### src/rtl/gimli_stream_out_arbiter.sv
// Two-source packet arbiter feeding a single-entry output register; a source keeps the
// grant until its last beat. Define GIMLI_OUT_ARB_FIXED_PRIORITY_EN for fixed priority (source 0 first).
module gimli_stream_out_arbiter #(
  parameter int unsigned DIN_WIDTH      = 128,
  parameter int unsigned DIN_SIZE_WIDTH = 4,
  localparam int unsigned SIZE_W        = DIN_SIZE_WIDTH + 1
) (
  input  logic                 clk,
  input  logic                 rstn,
  input  logic [DIN_WIDTH-1:0] s0_din,
  input  logic [SIZE_W-1:0]    s0_din_size,
  input  logic                 s0_din_last,
  input  logic                 s0_din_valid,
  output logic                 s0_din_ready,
  input  logic [DIN_WIDTH-1:0] s1_din,
  input  logic [SIZE_W-1:0]    s1_din_size,
  input  logic                 s1_din_last,
  input  logic                 s1_din_valid,
  output logic                 s1_din_ready,
  output logic [DIN_WIDTH-1:0] m_dout,
  output logic [SIZE_W-1:0]    m_dout_size,
  output logic                 m_dout_last,
  output logic                 m_dout_valid,
  input  logic                 m_dout_ready,
  output logic                 m_dout_src,
  output logic [1:0]           owner,
  output logic [7:0]           pkt_cnt0,
  output logic [7:0]           pkt_cnt1
);

  // Encoding doubles as the one-hot owner value.
  typedef enum logic [1:0] {
    IDLE  = 2'b00,
    LOCK0 = 2'b01,
    LOCK1 = 2'b10
  } state_t;

  state_t state, state_nxt;
  logic   accept_ok;
  logic   sel;
  logic   take;
  logic   sel_last;

`ifndef GIMLI_OUT_ARB_FIXED_PRIORITY_EN
  logic   ptr;
`endif

  // Grant, readies and next state; readies are forced low while reset is held.
  always_comb begin
    state_nxt    = state;
    sel          = 1'b0;
    s0_din_ready = 1'b0;
    s1_din_ready = 1'b0;
    accept_ok    = rstn & (~m_dout_valid | m_dout_ready);
    case (state)
      IDLE: begin
`ifdef GIMLI_OUT_ARB_FIXED_PRIORITY_EN
        sel = ~s0_din_valid;
`else
        sel = (s0_din_valid & s1_din_valid) ? ~ptr : ~s0_din_valid;
`endif
        s0_din_ready = accept_ok & ~sel & s0_din_valid;
        s1_din_ready = accept_ok &  sel & s1_din_valid;
      end
      LOCK0: begin
        sel          = 1'b0;
        s0_din_ready = accept_ok;
      end
      LOCK1: begin
        sel          = 1'b1;
        s1_din_ready = accept_ok;
      end
      default: state_nxt = IDLE;
    endcase
    take     = sel ? (s1_din_valid & s1_din_ready) : (s0_din_valid & s0_din_ready);
    sel_last = sel ? s1_din_last : s0_din_last;
    if (take) begin
      if (state == IDLE && !sel_last) begin
        state_nxt = sel ? LOCK1 : LOCK0;
      end else if (state != IDLE && sel_last) begin
        state_nxt = IDLE;
      end
    end
  end

  always_ff @(posedge clk or negedge rstn) begin
    if (!rstn) begin
      state <= IDLE;
    end else begin
      state <= state_nxt;
    end
  end

  assign owner = 2'(state);

  // Output register: a drain and a fresh load in the same cycle keep it full.
  always_ff @(posedge clk or negedge rstn) begin
    if (!rstn) begin
      m_dout_valid <= 1'b0;
      m_dout       <= '0;
      m_dout_size  <= '0;
      m_dout_last  <= 1'b0;
      m_dout_src   <= 1'b0;
    end else if (take) begin
      m_dout_valid <= 1'b1;
      m_dout       <= sel ? s1_din      : s0_din;
      m_dout_size  <= sel ? s1_din_size : s0_din_size;
      m_dout_last  <= sel_last;
      m_dout_src   <= sel;
    end else if (m_dout_ready) begin
      m_dout_valid <= 1'b0;
    end
  end

  // Packet counters and round-robin pointer advance on each accepted last beat.
  always_ff @(posedge clk or negedge rstn) begin
    if (!rstn) begin
      pkt_cnt0 <= 8'd0;
      pkt_cnt1 <= 8'd0;
    end else if (take && sel_last) begin
      if (sel) begin
        pkt_cnt1 <= pkt_cnt1 + 8'd1;
      end else begin
        pkt_cnt0 <= pkt_cnt0 + 8'd1;
      end
    end
  end

`ifndef GIMLI_OUT_ARB_FIXED_PRIORITY_EN
  always_ff @(posedge clk or negedge rstn) begin
    if (!rstn) begin
      ptr <= 1'b1;
    end else if (take && sel_last) begin
      ptr <= sel;
    end
  end
`endif

endmodule

### config.mk
export PLATFORM = ihp-sg13g2
export DESIGN_NAME = gimli_stream_out_arbiter
export DESIGN_NICKNAME = d
export VERILOG_FILES = /design/src/rtl/gimli_stream_out_arbiter.sv
export SDC_FILE = /design/constraint.sdc
export NUM_CORES = 1
export LEC_CHECK = 0
export ABC_AREA = 1
export BUFFER_PORTS_ARGS = -buffer_cell sg13g2_buf_4
export CAP_MARGIN = 20
export CORE_UTILIZATION = 34
export DETAILED_ROUTE_END_ITERATION = 6
export PLACE_DENSITY_LB_ADDON = 0.08
export SYNTH_ARGS = -nofsm -noshare
export SYNTH_HDL_FRONTEND = slang
export SYNTH_SLANG_ARGS = --single-unit
### constraint.sdc
create_clock -name clk -period 2.2 [get_ports clk]
set_input_delay 0 -clock clk [delete_from_list [all_inputs] [get_ports clk]]
set_output_delay 0 -clock clk [all_outputs]
set_load 0.1 [all_outputs]
==> impl_results.md, run 1 <==
- Max VDD drop: 9.96 mV
- Chip width: 248 um
- Worst path bufs/invs: 5
- Crit path kind: flip-flop to flip-flop
- Pwr per Cell Area: 724 mW/mm^2
- Fillers: 2,312
- Reg power frac: 0.299
- Num CTS Buffers: 49
- Clk pwr share: 0.157
- Cell family with most CP delay: buffers and inverters
- Setup tns final: 0 ns
- Comb power frac: 0.543
- Placer Congestion: 0.574
- RSZ-0062 raised after global routing: false
- Number of buffers inserted by port buffering: 428
- Startpoint Class: flip-flop
- Yosys warns: 1
- Dpl hpwl: 35,500 um
- Rows: 56
- Worst r2r src: ptr$_DFFE_PN1P_
- Wirelength per Cell: 27.0 um
- CP Capture Type: flip-flop
- WP data required: 2.45 ns
- GRT Util Overall: 0.0967
- Layout cell share with drive strength beyond 1: 0.413
- TritonCTS clock tree: built
- Synthesis-to-layout area growth: 77.9%
- Max-slew violation total from the final report: 0
- Total congestion overflow: 0
- Critical Path Fanout Max: 8
- Cell mode on critical path: nand2_2
- Skew final: 0.00394 ns
- Sw frac: 0.421
- Max-fanout violation count: 1
- Max cap viols: 0
- Most frequent cells in the layout: buf_4 (428), dlygate4sd3_1 (275), dfrbpq_1 (155), o21ai_1 (135), nand2b_1 (133)
- Outcome: finished with violations
- CTS clk-pin slew, worst paths: 0.03 ns
- DRT antenna net count: 0
- Clock sink count: 155
- LEAKAGE: 1.40 uW
- Worst skew pair latency: 0.36 ns
- Hold WC Path Type: primary input to async pin
- Synth Cell Area: 0.0155 sq mm
- Failing checks: max-fanout violations
- Crit-path cells: nand2_2 -> nand2_1 -> nand2_2 -> nand2_2 -> nand3_1 -> nand2_2 -> buf_16 -> buf_1 -> buf_2 -> buf_1 -> nand3_1 -> dlygate4sd3_1 -> nand2_1
- Vias per Instance: 5.23
- Fmax: 0.515 GHz
- Diode count: 0
- Syn avg cell area: 17.7 sq um
- Commonest non-fill, non-tap cell in the layout: buf_4
- Routed wire length: 46,200 um
- DR DRC count: 0
- Routed vias: 8,933
- First-pass DRT Iterations: 4
- First-pass GRT wire length: 68,600 um
- CTS root buf: buf_8
- Die Footprint: 0.0616 sq mm
- Core area: 0.0450 sq mm
- Worst Max-Slew Pin Slew: 0.263 ns
- CTS HTree Levels: 5
- Origin of the worst setup path: ptr$_DFFE_PN1P_
- Yosys cell types: 23
- Rel. slew slack: 0.895
- Vias in the first global route: 9,478
- Initial DRC count: 360
- Final hold vios: 0
- Nets@finish: 1,977
- Crit path DAT: 2.19 ns
- Postcts setup bufs: 0
- CTS max path bufs: 3
- Chip Height: 248 um
- Number of well taps: 0
- Setup-failing EPs final: 0
- Fin crit share: 0.882
- Sequential share of the synthesized area: 0.491
- I/O pin cnt: 429
- Initial antenna violation count: 0
- P_sw: 8370 uW
- Slowest stage cell, crit path: dlygate4sd3_1
- Synth Register Bits: 155
- Largest stage delay, worst path: 0.38 ns
- Initial Util: 0.343
- Cells after synthesis: 873
- Syn_nets: 1,146
- Pin count of the biggest net entering global routing: 17
- Final Critical Period: 1.94 ns
- Hold slack: 0.213 ns
- Cell Int Power: 11,500 uW
-- final timing paths --
check	slack, ns	cells past startpoint	endpoint
min in group clk	0.23	5	m_dout_valid$_DFFE_PN0P_
max in group asynchronous	0.73	7	m_dout[36]$_DFFE_PN0P_
setup / recovery	0.26	13	owner[0]$_DFF_PN0_
setup reg to reg	0.26	13	owner[0]$_DFF_PN0_
hold / removal	0.21	2	m_dout[127]$_DFFE_PN0P_
hold reg to reg	0.30	2	ptr$_DFFE_PN1P_
-- cell families after synthesis --
family	after synthesis	share of synthesized area
compound gates	277	0.201
xor+xnor	10	0.00939
buf+inv	78	0.0878
flops	155	0.491
simple gates	353	0.211
-- Yosys cell counts, drive strengths merged --
master  instances  share of area
xor2            4         0.0038
nor2          137          0.088
nand2          53          0.026
a22oi           1        0.00070
nand4           4         0.0028
inv            14         0.0052
nor2b           5         0.0032
buf            64          0.083
xnor2           6         0.0056
dfrbpq        155           0.49
nand3          21          0.012
o21ai         135          0.079
a21oi         141           0.12
nand2b        133          0.078
-- layer usage --
layer / wire length (um) / global-route usage / vias up
Metal5: 0 / 0 / -
Metal4: 817 / 0.00156 / 0
Metal3: 19900 / 0.151 / 96
Metal2: 25400 / 0.244 / 4136
Metal1: - / - / 4701
-- power groups by stage --
stage | Clock, uW | Sequential [uW] | Combinational (uW)
floorplan | 0 | 9930 | 2920
global placement | 0 | 5950 | 9360
detailed placement | 0 | 5980 | 9370
CTS | 3180 | 5970 | 10800
global route | 3330 | 6060 | 11400
finish | 3130 | 5950 | 10800
-- repair_timing --
| action | 4_1_cts | 5_1_grt |
|---|---|---|
| setup endpoints to repair | 0 | 1 |
| hold buffers | 275 | 0 |
| gates resized for setup | 0 | 1 |
| endpoints found under the hold margin | 145 | 0 |
-- flip-flops by register name, summed over array words and instances (netlist names) --
signal and count:
m_dout_size 5, m_dout_src 1, m_dout_last 1, m_dout 128, pkt_cnt1 8, ptr 1
pkt_cnt0 8, m_dout_valid 1, owner 2
-- metrics by stage --
stage / util / cells / setup WS, ns / instance area [sq um] / power, uW
after detailed placement: 0.477 / 1378 / 0.434 / 21500 / 15300
after floorplan: - / 873 / 0.381 / 15500 / 12900
final: 0.611 / 1707 / 0.260 / 27500 / 19900
after CTS: 0.611 / 1707 / 0.167 / 27500 / 20000
after global placement: 0.477 / 1376 / 0.684 / 21400 / 15300
after global routing: 0.611 / 1707 / 0.0444 / 27500 / 20800
-- cell type report --
class / count / area [sq um] / share of cell area
clock buffer: 49 / 1500 / 0.0547
clock inverter: 5 / 27.2 / 0.000990
inverter: 14 / 79.8 / 0.00290
sequential: 155 / 7590 / 0.276
timing repair buffer: 844 / 11800 / 0.429
multi-input combinational: 640 / 6500 / 0.237
Note: power is estimated with default switching activity, not from simulation.
==> run 2: changes to the inputs <==
- ABC_AREA: 1 -> default
==> run 2 against run 1 <==
Compared with the run above: the run still ends with max-fanout violations unresolved; clock power is 1% lower; global-route usage hardly changed; non-clock buffer count is 66 lower; largest power group unchanged; highest routed layer unchanged.
==> impl_results.md, run 2 <==
- Skew final: 0.00461 ns
- Critical Path Fanout Max: 8
- Synthesis-to-layout area growth: 88.0%
- Placer Congestion: 0.608
- Synth area leader: dfrbpq_1
- Sequential share of the synthesized area: 0.548
- CTS root buf: buf_8
- CP Capture Type: flip-flop
- First-pass DRT Iterations: 4
- Place WS: 0.612 ns
- Top cells by area, synth: dfrbpq_1 (55%), mux2_1 (35%), buf_8 (2.7%)
- Biggest registers after layout: m_dout (128), pkt_cnt0 (8), pkt_cnt1 (8)
- Chip width: 237 um
- Syn avg cell area: 26.0 sq um
- Xor and xnor area share after synthesis: 0.0168
- Prevailing post-synth register cell: dfrbpq_1
- Fin cells: 1,332
- Top-count cell post-synth: mux2_1
- Yosys cell types: 23
- DRT antenna net count: 0
- Cells after synthesis: 533
- RSZ-0062 raised after global routing: false
- Most frequent cells in the layout: buf_4 (428), dlygate4sd3_1 (274), mux2_1 (266), dfrbpq_1 (155), buf_1 (68)
- Hold WC Path Type: primary input to async pin
- Post-route cell area: 0.0260 sq mm
- Setup tns final: 0 ns
- Setup-failing EPs final: 0
- Number of well taps: 0
- Vias in the first global route: 7,714
- Initial Util: 0.344
- Compound-cell area share of the yosys netlist: 0.0122
- Die Footprint: 0.0561 sq mm
- Startpoint Class: flip-flop
- Failing checks: max-fanout violations
- Num CTS Buffers: 49
- Nets@finish: 1,602
- Final worst setup slack: 0.226 ns
- Max reg flops: 128
- Crit path kind: flip-flop to flip-flop
- Chip Height: 237 um
- Total congestion overflow: 0
- CTS max path bufs: 3
- Initial antenna violation count: 0
- Number of buffers inserted by port buffering: 428
- Vias per Instance: 5.23
- CTS HTree Levels: 5
- Core area: 0.0403 sq mm
- Rows: 53
- GRT Util Overall: 0.0972
- Worst Max-Slew Pin Slew: 0.297 ns
- TritonCTS clock tree: built
- Final Critical Period: 1.97 ns
- CTS clk-pin slew, worst paths: 0.02 ns
- Rel. slew slack: 0.882
- Max-fanout violation count: 1
- Inst Count DP: 1,004
- DR DRC count: 0
- Simple-gate area share of the yosys netlist: 0.0283
- Mux cell area share after synthesis: 0.348
- Post-DP Area: 0.0200 sq mm
- Max cap viols: 0
- Postcts setup bufs: 0
- Fin crit share: 0.897
- Pin count of the biggest net entering global routing: 17
- Routed wire length: 43,200 um
- Outcome: finished with violations
- First-pass GRT wire length: 61,200 um
- Clock sink count: 155
- Wirelength per Cell: 32.4 um
- Dpl hpwl: 32,800 um
- Synth Register Bits: 155
- Synth Cell Area: 0.0139 sq mm
- Crit path DAT: 2.22 ns
- Initial DRC count: 333
- Post-synth top area share: 0.548
- Max VDD drop: 11.9 mV
- Syn_nets: 806
- Final Util: 0.646
- Diode count: 0
- Commonest non-fill, non-tap cell in the layout: buf_4
- LEAKAGE: 1.22 uW
- Fmax: 0.507 GHz
- Pwr per Cell Area: 747 mW/mm^2
- Routed vias: 6,973
- Fillers: 1,747
- Max-slew violation total from the final report: 0
- Top reg by flops: m_dout
- Most frequent cells after synthesis: mux2_1 (266), dfrbpq_1 (155), buf_8 (16), xnor2_1 (16), nand3_1 (10)
- Final hold vios: 0
- WP data required: 2.44 ns
- Largest family of logic cells by synthesized area: multiplexers
- Yosys warns: 1
- Worst skew pair latency: 0.37 ns
- I/O pin cnt: 429
- Layout cell share with drive strength beyond 1: 0.366
## run 2: cell types whose count changed after synthesis, sizes merged, moves of 6 or more
cell / before / now
buf: 64 / 33
nand2: 53 / 6
a21oi: 141 / 7
mux2: 0 / 266
and2: 0 / 6
nor2: 137 / 1
nand2b: 133 / 5
inv: 14 / 6
o21ai: 135 / 4
xnor2: 6 / 16
nand3: 21 / 10
## run 2: cell families (layout without fill, tap and decap cells)
group | count (synthesis) | after routing
buf+inv | 39 | 838
simple gates | 41 | 41
xor+xnor | 16 | 16
flops | 155 | 155
mux | 266 | 266
compound gates | 16 | 16
## run 2: repair_timing
item	in CTS	in global routing
hold endpoints to repair	149	31
hold buffers	212	62
gates resized for setup	0	0
## run 2: critical path, stage by stage (launching register included)
cell and delay (ns):
dfrbpq_1 0.26, nor2b_2 0.06, a21oi_1 0.20, buf_8 0.15, buf_2 0.15, buf_1 0.25
mux2_1 0.24, dlygate4sd3_1 0.42, mux2_1 0.13
## run 2: cell type report
class | count | area (sq um) | area share
Timing Repair Buffer | 778 | 11300 | 0.433
Sequential cell | 155 | 7590 | 0.292
Multi-Input combinational cell | 339 | 5620 | 0.216
Clock buffer | 49 | 1500 | 0.0578
Inverter | 6 | 32.7 | 0.00125
Clock inverter | 5 | 27.2 | 0.00105
## run 2: stage by stage
stage               power [uW]  hold WS, ns
floorplan                12800       0.0814
global placement         15300        0.178
detailed placement       15400        0.185
CTS                      19300      -0.0689
global route             20100        0.194
finish                   19400        0.221
## run 2: power by group
part / switching [uW] / internal, uW
Clock: 934 / 2160
Sequential: 556 / 5610
Combinational: 6160 / 4030
Total: 7650 / 11800
## run 2: path summary, 6_finish.rpt
path	startpoint	to	slack (ns)	cells after the start
worst max-delay path	owner[1]$_DFF_PN0_	m_dout[86]$_DFFE_PN0P_	0.23	8
worst min-delay path	rstn	pkt_cnt0[6]$_DFFE_PN0P_	0.22	2
worst max register to register	owner[1]$_DFF_PN0_	m_dout[86]$_DFFE_PN0P_	0.23	8
worst min register to register	pkt_cnt0[7]$_DFFE_PN0P_	pkt_cnt0[7]$_DFFE_PN0P_	0.30	1
max in group asynchronous	rstn	m_dout[46]$_DFFE_PN0P_	1.03	6
min in group clk	s0_din_last	pkt_cnt0[2]$_DFFE_PN0P_	0.25	4
## run 2: layer usage
metal / track usage / wire [um]
Metal2: 0.231 / 22700
Metal4: 0.00178 / 546
Metal5: 0 / 0
Metal3: 0.163 / 19900
==> run 3: changes to the inputs <==
- CTS_BUF_LIST: default -> sg13g2_buf_8
- RECOVER_POWER: default -> 50
==> run 3 against run 2 <==
Compared with the run above: count of clock-buffer cells in the layout unchanged; flip-flop and latch count unchanged; the flow still finishes with violations (max-fanout violations); global-route usage about the same; critical path depth is the same.
==> impl_results.md, run 3 (synthesis gave the netlist of run 2 again) <==
- Layout cell share with drive strength beyond 1: 0.259
- Diode count: 0
- CTS root buf: buf_8
- Pin count of the biggest net entering global routing: 17
- Reg2reg setup slack: 0.29 ns
- Num CTS Buffers: 49
- Initial DRC count: 341
- CTS max path bufs: 3
- Number of buffers inserted by port buffering: 428
- LEAKAGE: 1.29 uW
- Chip Height: 237 um
- Number of well taps: 0
- Clock sink count: 155
- Place WS: 0.612 ns
- Startpoint Class: flip-flop
- Rel. slew slack: 0.814
- Rows: 53
- I/O pin cnt: 429
- Skew final: 0.00519 ns
- Fmax: 0.524 GHz
- Final Critical Period: 1.91 ns
- Max-fanout violation count: 1
- Outcome: finished with violations
- CTS clk-pin slew, worst paths: 0.03 ns
- Vias in the first global route: 7,695
- Max-slew violation total from the final report: 0
- CP Capture Type: flip-flop
- WP data required: 2.38 ns
- Vias per Instance: 5.25
- TritonCTS clock tree: built
- Synthesis-to-layout area growth: 71.8%
- Die Footprint: 0.0561 sq mm
- Chip width: 237 um
- Power, Total: 17,600 uW
- Setup-failing EPs final: 0
- Max VDD drop: 13.8 mV
- Fillers: 1,987
- Wirelength per Cell: 32.6 um
- Fin crit share: 0.867
- Final worst setup slack: 0.293 ns
- Pwr per Cell Area: 741 mW/mm^2
- Nets@finish: 1,555
- Routed wire length: 41,900 um
- Initial antenna violation count: 0
- Crit path kind: flip-flop to flip-flop
- Total congestion overflow: 0
- DRT antenna net count: 0
- RSZ-0062 raised after global routing: false
- Post-cts repair resize count: 0
- Hold WC Path Type: primary input to flip-flop
- First-pass GRT wire length: 61,000 um
- CTS HTree Levels: 5
- Initial Util: 0.344
- Failing checks: max-fanout violations
- Worst Max-Slew Pin Slew: 0.467 ns
- Core area: 0.0403 sq mm
- DR DRC count: 0
- Critical Path Fanout Max: 8
- Setup tns final: 0 ns
- Max cap viols: 0
- Final hold vios: 0
- Placer Congestion: 0.608
- GRT Util Overall: 0.0969
- Routed vias: 6,752
- Most frequent cells in the layout: buf_4 (273), mux2_1 (266), dlygate4sd3_1 (227), buf_1 (223), dfrbpq_1 (155)
- Postcts setup bufs: 0
- Commonest non-fill, non-tap cell in the layout: buf_4
- Worst skew pair latency: 0.30 ns
- Biggest registers after layout: m_dout (128), pkt_cnt0 (8), pkt_cnt1 (8)
- First-pass DRT Iterations: 4
- Crit path DAT: 2.09 ns
- Dpl hpwl: 32,800 um
- Max reg flops: 128
- Top reg by flops: m_dout
[run 3: changes by cell type in the layout (fill, tap and decap cells not counted)]
cell,before,now
buf_1,68,223
buf_4,428,273
dlygate4sd3_1,274,227
buf_16,16,0
buf_8,34,50
[run 3: layout make-up]
cell class	count	area [sq um]	share of cell area
timing repair buffer	731	9380	0.394
inverter	6	32.7	0.00137
clock inverter	5	27.2	0.00114
multi-input combinational	339	5620	0.236
clock buffer	49	1160	0.0486
sequential	155	7590	0.319
[run 3: metrics by stage]
stage	instances	hold slack [ns]	instance area (sq um)	util
2_1_floorplan	533	0.0814	13900	-
3_3_place_gp	1004	0.178	20000	0.497
3_5_place_dp	1004	0.185	20000	0.497
4_1_cts	1270	0.000191	24700	0.613
5_1_grt	1285	0.000593	23800	0.591
6_report	1285	0.0120	23800	0.591
[run 3: final timing paths]
| path | end | depth (start not counted) | start |
|---|---|---|---|
| max reg2reg | m_dout[3]$_DFFE_PN0P_ | 8 | owner[1]$_DFF_PN0_ |
| min | m_dout_size[2]$_DFFE_PN0P_ | 3 | s1_din_size[2] |
| min in group asynchronous | pkt_cnt0[6]$_DFFE_PN0P_ | 2 | rstn |
| min reg2reg | pkt_cnt1[3]$_DFFE_PN0P_ | 1 | pkt_cnt1[3]$_DFFE_PN0P_ |
| max | m_dout[3]$_DFFE_PN0P_ | 8 | owner[1]$_DFF_PN0_ |
| max in group asynchronous | m_dout[46]$_DFFE_PN0P_ | 6 | rstn |
[run 3: repair_timing]
item | CTS | global route
hold buffers | 212 | 15
endpoints found under the hold margin | 117 | 10
endpoints found under the setup margin | 0 | 0
[run 3: critical path, stage by stage, from the launching register on]
cell and delay (ns):
dfrbpq_1 0.24, nor2b_2 0.06, a21oi_1 0.20, buf_8 0.15, buf_1 0.20, buf_1 0.24, mux2_1 0.20, dlygate4sd3_1 0.38
mux2_1 0.12
[run 3: power breakdown]
group          internal, uW  switching, uW
Combinational          2950           6120
Clock                  1630            843
Sequential             5610            479
Total                 10200           7440
[run 3: routing by layer]
| layer | GRT usage | vias up | wire length [um] |
|---|---|---|---|
| Metal3 | 0.164 | 53 | 19800 |
| Metal5 | 0 | - | 0 |
| Metal1 | - | 3564 | - |
| Metal2 | 0.229 | 3135 | 21600 |
| Metal4 | 0.000930 | 0 | 541 |
